### config.mk
export PLATFORM = ihp-sg13g2
export DESIGN_NAME = regfile_wb_arbiter
export DESIGN_NICKNAME = d
export VERILOG_FILES = /design/src/rtl/regfile_wb_arbiter.sv
export SDC_FILE = /design/constraint.sdc
export NUM_CORES = 1
export LEC_CHECK = 0
export ABC_CLOCK_PERIOD_IN_PS = 3100
export BUFFER_PORTS_ARGS = -buffer_cell sg13g2_buf_2
export CAP_MARGIN = 20
export CELL_PAD_IN_SITES_DETAIL_PLACEMENT = 1
export CELL_PAD_IN_SITES_GLOBAL_PLACEMENT = 1
export CORE_MARGIN = 18
export CORE_UTILIZATION = 46
export DETAILED_ROUTE_END_ITERATION = 10
export PLACE_DENSITY = 0.9
export SLEW_MARGIN = 20
export SYNTH_ARGS = -nofsm -noshare
export SYNTH_HDL_FRONTEND = slang
export SYNTH_SLANG_ARGS = --single-unit
### constraint.sdc
create_clock -name clk -period 3.1 [get_ports clk]
set_input_delay 0.155 -clock clk [delete_from_list [all_inputs] [get_ports clk]]
set_output_delay 0.155 -clock clk [all_outputs]
set_load 0.02 [all_outputs]
### src/rtl/regfile_wb_arbiter.sv
// Writeback arbiter: one entry each for ALU and load results, drained oldest-first
// into the register file's single write port. Writes to register 0 are dropped and counted.
module regfile_wb_arbiter #(
  parameter int COUNT     = 32,
  parameter int BUS_WIDTH = 32
) (
  input  logic                          clk,
  input  logic                          rst_n,
  input  logic                          flush,
  input  logic                          alu_valid,
  input  logic [$clog2(COUNT)-1:0]      alu_addr,
  input  logic [BUS_WIDTH-1:0]          alu_data,
  output logic                          alu_ready,
  input  logic                          mem_valid,
  input  logic [$clog2(COUNT)-1:0]      mem_addr,
  input  logic [BUS_WIDTH-1:0]          mem_data,
  output logic                          mem_ready,
  output logic                          rf_wr_en,
  output logic [$clog2(COUNT)-1:0]      rf_write_addr,
  output logic [BUS_WIDTH-1:0]          rf_data_in,
  output logic [7:0]                    zero_drop_cnt,
  output logic                          busy
);
  localparam int ADDR_WIDTH = $clog2(COUNT);

  logic                  alu_held, mem_held, mem_first;
  logic [ADDR_WIDTH-1:0] alu_addr_q, mem_addr_q;
  logic [BUS_WIDTH-1:0]  alu_data_q, mem_data_q;
  logic                  active;
  logic                  grant_alu, grant_mem;
  logic                  alu_acc, mem_acc, alu_cap, mem_cap, alu_zero, mem_zero;
  logic                  alu_held_nx, mem_held_nx;
  logic [8:0]            cnt_sum;

  // Outputs are forced idle while in reset or flushing.
  assign active    = rst_n & ~flush;
  assign grant_alu = active & alu_held & (~mem_held | ~mem_first);
  assign grant_mem = active & mem_held & (~alu_held | mem_first);

  assign alu_ready = active & (~alu_held | grant_alu);
  assign mem_ready = active & (~mem_held | grant_mem);

  assign alu_acc  = alu_valid & alu_ready;
  assign mem_acc  = mem_valid & mem_ready;
  assign alu_cap  = alu_acc & (alu_addr != '0);
  assign mem_cap  = mem_acc & (mem_addr != '0);
  assign alu_zero = alu_acc & (alu_addr == '0);
  assign mem_zero = mem_acc & (mem_addr == '0);

  assign alu_held_nx = alu_cap | (alu_held & ~grant_alu);
  assign mem_held_nx = mem_cap | (mem_held & ~grant_mem);

  assign cnt_sum = {1'b0, zero_drop_cnt} + {8'd0, alu_zero} + {8'd0, mem_zero};

  assign rf_wr_en      = grant_alu | grant_mem;
  assign rf_write_addr = grant_mem ? mem_addr_q : (grant_alu ? alu_addr_q : '0);
  assign rf_data_in    = grant_mem ? mem_data_q : (grant_alu ? alu_data_q : '0);
  assign busy          = alu_held | mem_held;

  always_ff @(posedge clk or negedge rst_n) begin
    if (!rst_n) begin
      alu_held      <= 1'b0;
      mem_held      <= 1'b0;
      mem_first     <= 1'b0;
      zero_drop_cnt <= 8'd0;
    end else if (flush) begin
      alu_held  <= 1'b0;
      mem_held  <= 1'b0;
      mem_first <= 1'b0;
    end else begin
      alu_held      <= alu_held_nx;
      mem_held      <= mem_held_nx;
      zero_drop_cnt <= (cnt_sum > 9'd255) ? 8'hFF : cnt_sum[7:0];
      // With both held afterwards, the entry not newly captured is the older one;
      // a same-edge tie goes to the load.
      if (alu_held_nx && mem_held_nx)
        mem_first <= ~mem_cap | alu_cap;
    end
  end

  always_ff @(posedge clk or negedge rst_n) begin
    if (!rst_n) begin
      alu_addr_q <= '0;
      alu_data_q <= '0;
      mem_addr_q <= '0;
      mem_data_q <= '0;
    end else begin
      if (alu_cap) begin
        alu_addr_q <= alu_addr;
        alu_data_q <= alu_data;
      end
      if (mem_cap) begin
        mem_addr_q <= mem_addr;
        mem_data_q <= mem_data;
      end
    end
  end
endmodule

==> results of run 1 <==
-- cells in the mapped netlist --
cell type   n
a21o_1      1
a21oi_1     5
a221oi_1    2
a22oi_1    42
and2_1      5
and3_1      6
and3_2      1
buf_1      10
buf_2       3
buf_8       4
dfrbpq_1   85
inv_1      45
mux2_1     79
mux2_2      1
nand2_1    11
nand2b_1    3
nand3_1     2
nand3b_1    3
nand4_1     1
nor2_1      6
nor2b_1     1
nor2b_2     2
nor3_1      2
nor4_1      1
nor4_2      1
o21ai_1     5
or2_1       2
or4_1       1
-- routing by layer --
layer   part of all wire (%)  global-route usage, %  vias up
Metal1                     -                      -     1621
Metal2                    54                   22.5     1577
Metal3                    44                   14.0       40
Metal4                   1.5                      0        0
Metal5                     0                      0        -
-- state kept, by name, summed over array words and instances (netlist names) --
register       cells
alu_data_q        32
mem_data_q        32
zero_drop_cnt      8
alu_addr_q         5
mem_addr_q         5
alu_held           1
mem_first          1
mem_held           1
-- final cells by class --
class	instances	area share (%)
Sequential cell	85	45.1
Clock inverter	11	0.649
Clock buffer	17	4.25
Multi-Input combinational cell	183	27.2
Inverter	45	2.65
Timing Repair Buffer	189	20.1
-- layout by cell type, fill, tap and decap left out, types with 2 or more instances in the layout --
master,n
nor2_1,6
a21oi_1,5
and3_1,6
a22oi_1,42
a221oi_1,2
and2_1,5
nor2b_2,2
o21ai_1,5
nand2b_1,3
buf_1,34
mux2_1,79
nor3_1,2
dlygate4sd3_1,28
nand2_1,11
or2_1,2
inv_1,56
dfrbpq_1,85
buf_8,16
buf_2,127
nand3b_1,3
nand3_1,2
-- report_power, final --
group | internal, mW | total (mW) | switching, mW
clock network | 0.400 | 0.698 | 0.298
registers | 1.71 | 1.78 | 0.0753
logic | 0.162 | 0.268 | 0.106
total | 2.27 | 2.75 | 0.480
-- worst max-delay path by stage --
stage	from	endpoint	slack, ns	cells past startpoint
after global routing	flush	rf_data_in[30]	0.88	10
after detailed placement	alu_addr[2]	alu_data_q[24]	1.34	6
after CTS	mem_first	rf_data_in[25]	1.20	8
after floorplan	rst_n	mem_data_q[0]	2.00	7
final	flush	rf_data_in[0]	1.01	10
after global placement	flush	mem_data_q[16]	1.48	7
-- cells by family (layout without fill, tap and decap cells) --
kind of cell	after synthesis	count (layout)	synth area share (%)
mux	80	80	20.4
buf+inv	62	262	6.17
flops	85	85	58.5
compound gates	55	55	8.27
simple gates	48	48	6.61
-- worst register-to-register path: stages (launching register included) --
cell,delay (ns)
dfrbpq_1,0.22
nand3b_1,0.09
and3_1,0.20
nor2b_1,0.15
buf_1,0.25
buf_1,0.28
mux2_1,0.23
-- metrics by stage --
stage                     total power [mW]  setup slack (ns)  cells
after global routing                  2.84             0.877    530
after CTS                             2.73              1.20    504
final                                 2.75              1.01    530
after floorplan                       1.92              2.00    330
after global placement                2.02              1.48    474
after detailed placement              2.03              1.34    474
==> run_results.csv, run 1 <==
group,metric,value,unit
sta,finalHoldViolCount,0,
synthesis,yosysWarnings,1,
synthesis,ys_ff_latch,85,
worst_setup_path,startpoint_type,"input pin",
worst_setup_path,r2r-end,"mem_data_q[17]",
detailed_routing,vias,3238,
synthesis,synth_largest_area_cell,"dfrbpq_1",
placement,dp_hpwl,13000,um
min_path,whs_path_depth,2,
worst_setup_path,critical-path-max-stage-delay,0.37,ns
power,leakage,378,nW
clocking,clock_path_buffers,2,
min_path,holdCritPathClass,"in -> reg",
global_route,grt_pass1_wl,25500,um
sta,drv_fanout,1,
clocking,cts_resized,0,
final_layout,multiInputGateArea,0.00251,mm2
min_path,holdPathEnd,"alu_data_q[2]",
detailed_routing,firstDrtPassIters,4,
synthesis,syn_area_per_cell,21.6,um2
synthesis,syn_nets,409,
global_route,antenna_found_initial,0,
worst_setup_path,crit_top_cell,"buf_1",
final_layout,num_antenna_cells,0,
floorplan,core.rowCount,32,
sta,final-setup-viol-count,0,
min_path,min_from,"alu_data[2]",
worst_setup_path,critPathBufInv,7,
synthesis,syn_area,0.00712,mm2
final_layout,drive_gt1_share,28.1,%
worst_setup_path,reg2reg_slack,1.57,ns
synthesis,netlist_instances,330,
clocking,cts_tree,"done",
worst_setup_path,crit_arrival,1.93,ns
sta,fin_crit_sh,67.4,%
detailed_routing,wire_per_inst,33.3,um
clocking,clk_latency,0.33,ns
final_layout,areaGrowthSynthToFinish,29.7,%
worst_setup_path,crit_family,"buffers and inverters",
worst_setup_path,criticalPathCategory,"in -> out",
clocking,cts.sinks,85,
clocking,clockRootBuffer,"buf_4",
clocking,cts_buffers,17,
detailed_routing,wl_metal3,7790,um
detailed_routing,drt-total-wl,17600,um
sta,slew_viol_final,0,
detailed_routing,dr_wl_metal4,262,um
sta,worst_slew_pin_slew,0.471,ns
worst_setup_path,timing.rr.start,"mem_first",
floorplan,io_pins,128,
sta,tns,0,ns
sta,fmax,0.479,GHz
power,power.density,298,mW/mm2
final_layout,final_cell_area,0.00923,mm2
synthesis,synth-seq-area-share,58.5,%
synthesis,synth_top_area_share,58.5,%
synthesis,synth_cell_types,28,
detailed_routing,metal2_length,9590,um
global_route,grt_overflow,0,
global_route,grt_usage,8.86,%
status,failed_checks,"fanout limit",
sta,clock_skew,0.00350,ns
global_route,grt_pass1_vias,3438,
placement,port_buffers,127,
worst_setup_path,cp_max_fo,8,
power,ir_drop,8.29,mV
sta,timing.slew.headroom,81.2,%
worst_setup_path,required,2.94,ns
sta,holdWs,0.0183,ns
worst_setup_path,cp_cell_sequence,"dlygate4sd3_1 > buf_2 > nor2b_2 > and3_1 > buf_1 > buf_1 > buf_1 > a22oi_1 > inv_1 > buf_2",
final_layout,seq_area,0.00416,mm2
status,status,"complete, but fails checks",
placement,gp_congestion,0.550,
clocking,post-cts-setup-buffers,0,
worst_setup_path,slowest_stage,"dlygate4sd3_1",
global_route,grt_max_degree,17,
clocking,hold_buffers,2,
floorplan,die_width,160,um
synthesis,synthTopCellsByArea,"dfrbpq_1 (59%), mux2_1 (20%), a22oi_1 (6.4%)",
worst_setup_path,end_kind,"primary output",
detailed_routing,drc_errors,0,
job,cap_violations,0,
clocking,cts.htree.levels,4,
detailed_routing,drt_first_iter_violations,153,
floorplan,tap-cell-count,0,
detailed_routing,viasPerCell,6.11,
clocking,cts.clk_slew.worst_paths,0.03,ns
sta,rsz0062_at_grt,"false",
worst_setup_path,r2r_cells,6,
floorplan,start_util,47.5,%
floorplan,core_area,0.0150,mm2
final_layout,layout.nets,600,
floorplan,die_y,160,um
sta,fin_crit,2.09,ns
final_layout,fin_util,61.6,%
floorplan,die_area,0.0257,mm2
final_layout,n_fill_cell,907,
placement,placed_area,0.00832,mm2
detailed_routing,ant_nets,0,
(Power assumes the default switching activity.)
==> inputs of run 2 (changes only) <==
ABC_CLOCK_PERIOD_IN_PS = 1840   (was 3100)
CORE_UTILIZATION = 38   (was 46)
PLACE_DENSITY = 0.79   (was 0.9)
clock period = 1.84 ns   (was 3.1 ns; I/O delays follow)
==> run 2 against run 1 <==
  * The flow still finishes with violations (fanout limit)
  * Cell count rose by 9.6%
  * Register-to-register slack got worse by 1.1 ns
  * Combinational power rose by 89%
  * Design area up 8.7%
  * Critical path depth fell by 1
  * Global-route usage is 0.66 points lower
  * Hold slack better by 0.15 ns
  * Worst setup slack got worse by 0.92 ns
  * Sequential cell count unchanged
  * Clock-buffer cell count is the same
  * Die area increased by 16%
  * Highest routed layer unchanged
==> run_results.csv, run 2 (same netlist as run 1, synthesis figures left out) <==
group,metric,value,unit
detailed_routing,top_layer_used,"Metal4",
floorplan,core.rowCount,35,
job,cap_violations,0,
global_route,grt_max_degree,17,
sta,tns,0,ns
clocking,clk_latency,0.33,ns
clocking,cts_resized,0,
final_layout,final_cells,581,
placement,port_buffers,127,
worst_setup_path,crit_top_cell,"buf_2",
detailed_routing,dr_wl_metal4,207,um
clocking,cts_tree,"done",
sta,finalHoldViolCount,0,
clocking,clockRootBuffer,"buf_4",
sta,slew_viol_final,0,
floorplan,die_y,173,um
global_route,grt_usage,8.20,%
placement,gp_congestion,0.545,
detailed_routing,wire_per_inst,30.9,um
detailed_routing,ant_nets,0,
detailed_routing,firstDrtPassIters,4,
sta,drv_fanout,1,
clocking,clock_path_buffers,2,
final_layout,areaGrowthSynthToFinish,41.0,%
final_layout,layout.nets,651,
global_route,antenna_found_initial,0,
sta,fin_crit,1.75,ns
clocking,cts_buffers,17,
worst_setup_path,required,1.75,ns
power,leakage,532,nW
detailed_routing,vias,3327,
power,power.density,465,mW/mm2
worst_setup_path,crit_arrival,1.65,ns
detailed_routing,metal2_length,10500,um
detailed_routing,drc_errors,0,
floorplan,start_util,39.5,%
placement,dp_hpwl,12800,um
final_layout,drive_gt1_share,26.2,%
worst_setup_path,cp.depth,9,
floorplan,die_area,0.0299,mm2
worst_setup_path,crit_family,"buffers and inverters",
worst_setup_path,cp_cell_sequence,"dlygate4sd3_1 > buf_2 > nor2b_2 > and3_1 > buf_1 > buf_2 > a22oi_1 > inv_1 > buf_2",
final_layout,top_regs,"alu_data_q: 32 flops, mem_data_q: 32 flops, zero_drop_cnt: 8 flops",
detailed_routing,drt-total-wl,18000,um
worst_setup_path,critPathBufInv,6,
clocking,cts.htree.levels,4,
sta,worst_slew_pin_slew,0.266,ns
sta,timing.slew.headroom,89.4,%
placement,placed_cells_incl_taps,478,
detailed_routing,wl_metal3,7270,um
sta,final-setup-viol-count,0,
detailed_routing,viasPerCell,5.73,
sta,clock_skew,0.00315,ns
global_route,grt_pass1_wl,27700,um
sta,rsz0062_at_grt,"false",
worst_setup_path,slowest_stage,"dlygate4sd3_1",
final_layout,final_common_cell,"buf_2",
status,failed_checks,"fanout limit",
floorplan,tap-cell-count,0,
detailed_routing,drt_first_iter_violations,172,
floorplan,core_area,0.0180,mm2
status,status,"complete, but fails checks",
final_layout,final_cell_mix,"buf_2 (130), dfrbpq_1 (85), mux2_1 (79), dlygate4sd3_1 (75), inv_1 (56)",
global_route,grt_overflow,0,
min_path,holdCritPathClass,"in -> async",
power,ir_drop,4.01,mV
worst_setup_path,r2r_cells,6,
worst_setup_path,cp_max_fo,8,
worst_setup_path,startpoint_type,"input pin",
floorplan,io_pins,128,
sta,fmax,0.573,GHz
clocking,cts.clk_slew.worst_paths,0.04,ns
worst_setup_path,criticalPathCategory,"in -> out",
sta,fin_crit_sh,94.9,%
clocking,cts.sinks,85,
final_layout,num_antenna_cells,0,
worst_setup_path,end_kind,"primary output",
global_route,grt_pass1_vias,3738,
worst_setup_path,critical-path-max-stage-delay,0.36,ns
floorplan,die_width,173,um
[run 2: changes by cell type in the layout (fill, tap and decap cells not counted), sizes merged]
cell,previous run,this run
dlygate4sd3,28,75
buf,178,182
[run 2: timing repair]
item | in CTS | in global routing
endpoints found under the hold margin | 77 | 0
hold buffers | 75 | 0
setup buffers | 0 | 0
[run 2: area by class of cell]
cell class	count	area, um2
Sequential cell	85	4160
Timing Repair Buffer	240	2660
Fill cell	1111	8000
Clock buffer	17	392
Multi-Input combinational cell	183	2510
Inverter	45	245
Clock inverter	11	59.9
[run 2: power by group]
group          internal, mW  switching [mW]
sequential             2.88           0.127
clock                 0.673           0.483
combinational         0.327           0.180
total                  3.88           0.790
[run 2: stage by stage]
step / worst slack, ns / cell area (um2) / hold WS (ns) / power [mW] / utilization (%)
after global placement: 0.406 / 8360 / 0.275 / 3.40 / 46.3
final: 0.0937 / 10000 / 0.168 / 4.67 / 55.6
after global routing: 0.00686 / 10000 / 0.156 / 4.83 / 55.6
after detailed placement: 0.332 / 8360 / 0.283 / 3.42 / 46.3
after floorplan: 0.760 / 7120 / 0.145 / 3.23 / -
after CTS: 0.118 / 10000 / 0.134 / 4.68 / 55.6
[run 2: final timing paths]
kind / start / endpoint / slack (ns)
worst max register to register: mem_first / mem_data_q[11] / 0.43
max in group asynchronous: rst_n / alu_data_q[28] / 0.65
worst max-delay path: flush / rf_data_in[12] / 0.09
worst min register to register: mem_data_q[19] / mem_data_q[19] / 0.32
worst min-delay path: rst_n / mem_data_q[2] / 0.17
min in group clk: alu_valid / zero_drop_cnt[0] / 0.23
[run 2: layer usage]
| layer | vias up | track usage, % |
|---|---|---|
| Metal1 | 1720 | - |
| Metal2 | 1572 | 22.2 |
| Metal3 | 35 | 11.8 |
| Metal4 | 0 | 0.0749 |
| Metal5 | - | 0 |
==> inputs of run 3 (changes only) <==
SETUP_SLACK_MARGIN = 0.4   (was unset)
==> run 3 against run 2 <==
  * The run still ends with fanout limit unresolved
  * Worst setup slack better by 0.39 ns
  * Die area stayed put
  * Non-clock buffer count rose by 3
  * Routed wire length is 1.0% higher
  * Sequential cell count did not move
  * Hold slack lost 0.0018 ns
  * Core utilization is 0.56 points higher
  * Clock power is essentially flat
  * Combinational power is 1% higher
  * Via count decreased by 0.12%
  * Critical path depth fell by 2
  * Largest cell class unchanged
  * Highest routed layer unchanged
==> run_results.csv, run 3 (same netlist as run 1, synthesis figures left out) <==
group,metric,value,unit
status,status,"complete, but fails checks",
status,failed_checks,"fanout limit",
worst_setup_path,reg2reg_slack,0.54,ns
global_route,use_metal2,22.3,%
final_layout,num_antenna_cells,0,
global_route,antenna_found_initial,0,
global_route,grt_pass1_wl,27800,um
global_route,metal3_usage,11.7,%
worst_setup_path,crit_family,"buffers and inverters",
power,p_sw,0.790,mW
detailed_routing,ant_nets,0,
global_route,grt_overflow,0,
clocking,cts.sinks,85,
floorplan,core.rowCount,35,
global_route,use_metal4,0,%
detailed_routing,drt_first_iter_violations,123,
detailed_routing,firstDrtPassIters,4,
detailed_routing,viasPerCell,5.69,
global_route,grt_pass1_vias,3759,
clocking,cts_buffers,17,
job,cap_violations,0,
final_layout,final_common_cell,"buf_2",
sta,drv_fanout,1,
power,pwr-share-clk,24.7,%
final_layout,final_cell_mix,"buf_2 (141), dfrbpq_1 (82), mux2_1 (79), dlygate4sd3_1 (75), inv_1 (56)",
floorplan,tap-cell-count,0,
detailed_routing,vias,3323,
worst_setup_path,crit_top_cell,"buf_2",
detailed_routing,drt-total-wl,18200,um
power,power.density,461,mW/mm2
worst_setup_path,crit_end,"rf_data_in[17]",
power,leakage,527,nW
sta,fmax,0.739,GHz
power,combPwrFrac,11.0,%
final_layout,top_regs,"alu_data_q: 32 flops, mem_data_q: 32 flops, zero_drop_cnt: 8 flops",
sta,fin_crit_sh,73.6,%
worst_setup_path,slowest_stage,"dfrbpq_2",
clocking,clockRootBuffer,"buf_4",
global_route,grt_max_degree,17,
sta,tns,0,ns
sta,clock_skew,0.00373,ns
placement,port_buffers,127,
placement,gp_congestion,0.545,
power,pwr-share-seq,64.3,%
sta,rsz0062_at_grt,"false",
worst_setup_path,cp_max_fo,8,
final_layout,areaGrowthSynthToFinish,42.4,%
final_layout,layout.nets,654,
power,finalPower,4.67,mW
sta,fin_crit,1.35,ns
worst_setup_path,r2r_cells,6,
power,internal_power,3.88,mW
clocking,clk_latency,0.33,ns
clocking,cts.htree.levels,4,
placement,placed_area,0.00836,mm2
worst_setup_path,criticalPathCategory,"reg -> out",
global_route,top_usage_layer,"Metal2",
floorplan,die_width,173,um
sta,slew_viol_final,0,
clocking,cts_tree,"done",
detailed_routing,drc_errors,0,
floorplan,io_pins,128,
power,ir_drop,6.62,mV
clocking,clock_path_buffers,2,
clocking,cts.clk_slew.worst_paths,0.04,ns
worst_setup_path,required,1.75,ns
floorplan,core_area,0.0180,mm2
floorplan,die_area,0.0299,mm2
sta,finalHoldViolCount,0,
worst_setup_path,crit_arrival,1.26,ns
worst_setup_path,cp.depth,7,
worst_setup_path,r2r-end,"mem_data_q[13]",
min_path,holdCritPathClass,"in -> async",
power,swShare,16.9,%
worst_setup_path,timing.rr.start,"mem_first",
detailed_routing,wire_per_inst,31.1,um
worst_setup_path,critical-path-max-stage-delay,0.21,ns
worst_setup_path,end_kind,"primary output",
floorplan,die_y,173,um
final_layout,final_cell_area,0.0101,mm2
floorplan,start_util,39.5,%
worst_setup_path,critPathBufInv,4,
worst_setup_path,startpoint_type,"flop",
sta,final-setup-viol-count,0,
placement,dp_hpwl,12800,um
worst_setup_path,cp_cell_sequence,"nand2b_1 > and3_2 > buf_8 > buf_2 > a22oi_1 > inv_1 > buf_2",
worst_setup_path,crit_start,"mem_first",
global_route,grt_usage,8.18,%
sta,timing.slew.headroom,90.5,%
final_layout,drive_gt1_share,29.5,%
sta,worst_slew_pin_slew,0.239,ns
## run 3: changes by cell type in the layout (fill, tap and decap cells not counted), sizes merged
| cell | previous run | this run |
|---|---|---|
| buf | 182 | 185 |
## run 3: final cells by class
class	count	area, um2
fill	1114	7900
sequential	85	4170
timing repair buffer	243	2750
multi-input combinational	183	2510
clock buffer	17	392
inverter	45	245
clock inverter	11	59.9
## run 3: through the flow
step	std cells	util [%]	setup WS (ns)	hold slack (ns)
final	584	56.2	0.487	0.166
after global placement	478	46.3	0.406	0.275
after detailed placement	478	46.3	0.332	0.283
after global routing	584	56.2	0.366	0.156
after CTS	583	55.9	0.413	0.134
after floorplan	330	-	0.760	0.145
## run 3: metal layers
layer   vias up  share of wire, %  wire [um]
Metal3       24                41       7360
Metal1     1722                 -          -
Metal4        0              0.80        145
Metal2     1577                59      10600
Metal5        -                 0          0
## run 3: how the worst min path moves through the flow
stage	from	end	slack, ns	depth (start not counted)
3_3_place_gp	flush	alu_held	0.27	2
4_1_cts	rst_n	mem_data_q[2]	0.13	2
3_5_place_dp	flush	alu_held	0.28	2
6_report	rst_n	mem_data_q[2]	0.17	2
2_1_floorplan	flush	alu_held	0.14	1
5_1_grt	rst_n	alu_data_q[1]	0.16	2
## run 3: worst register-to-register path, delay by kind of cell, from the launching register on
kind | cells | stage delay, ns
buf+inv | 2 | 0.36
flops | 1 | 0.21
mux | 1 | 0.19
simple gates | 3 | 0.43
## run 3: power groups by stage
stage	sequential [mW]	combinational, mW	clock [mW]
global route	3.03	0.555	1.26
global placement	3.01	0.386	0
detailed placement	3.02	0.401	0
finish	3.01	0.513	1.15
CTS	3.00	0.504	1.18
floorplan	2.98	0.247	0
## run 3: timing repair
item,4_1_cts,5_1_grt
hold buffers,75,0
endpoints found under the hold margin,77,0
setup buffers,2,1
resized for setup,8,16
pin swaps,0,0
setup endpoints to repair,36,64
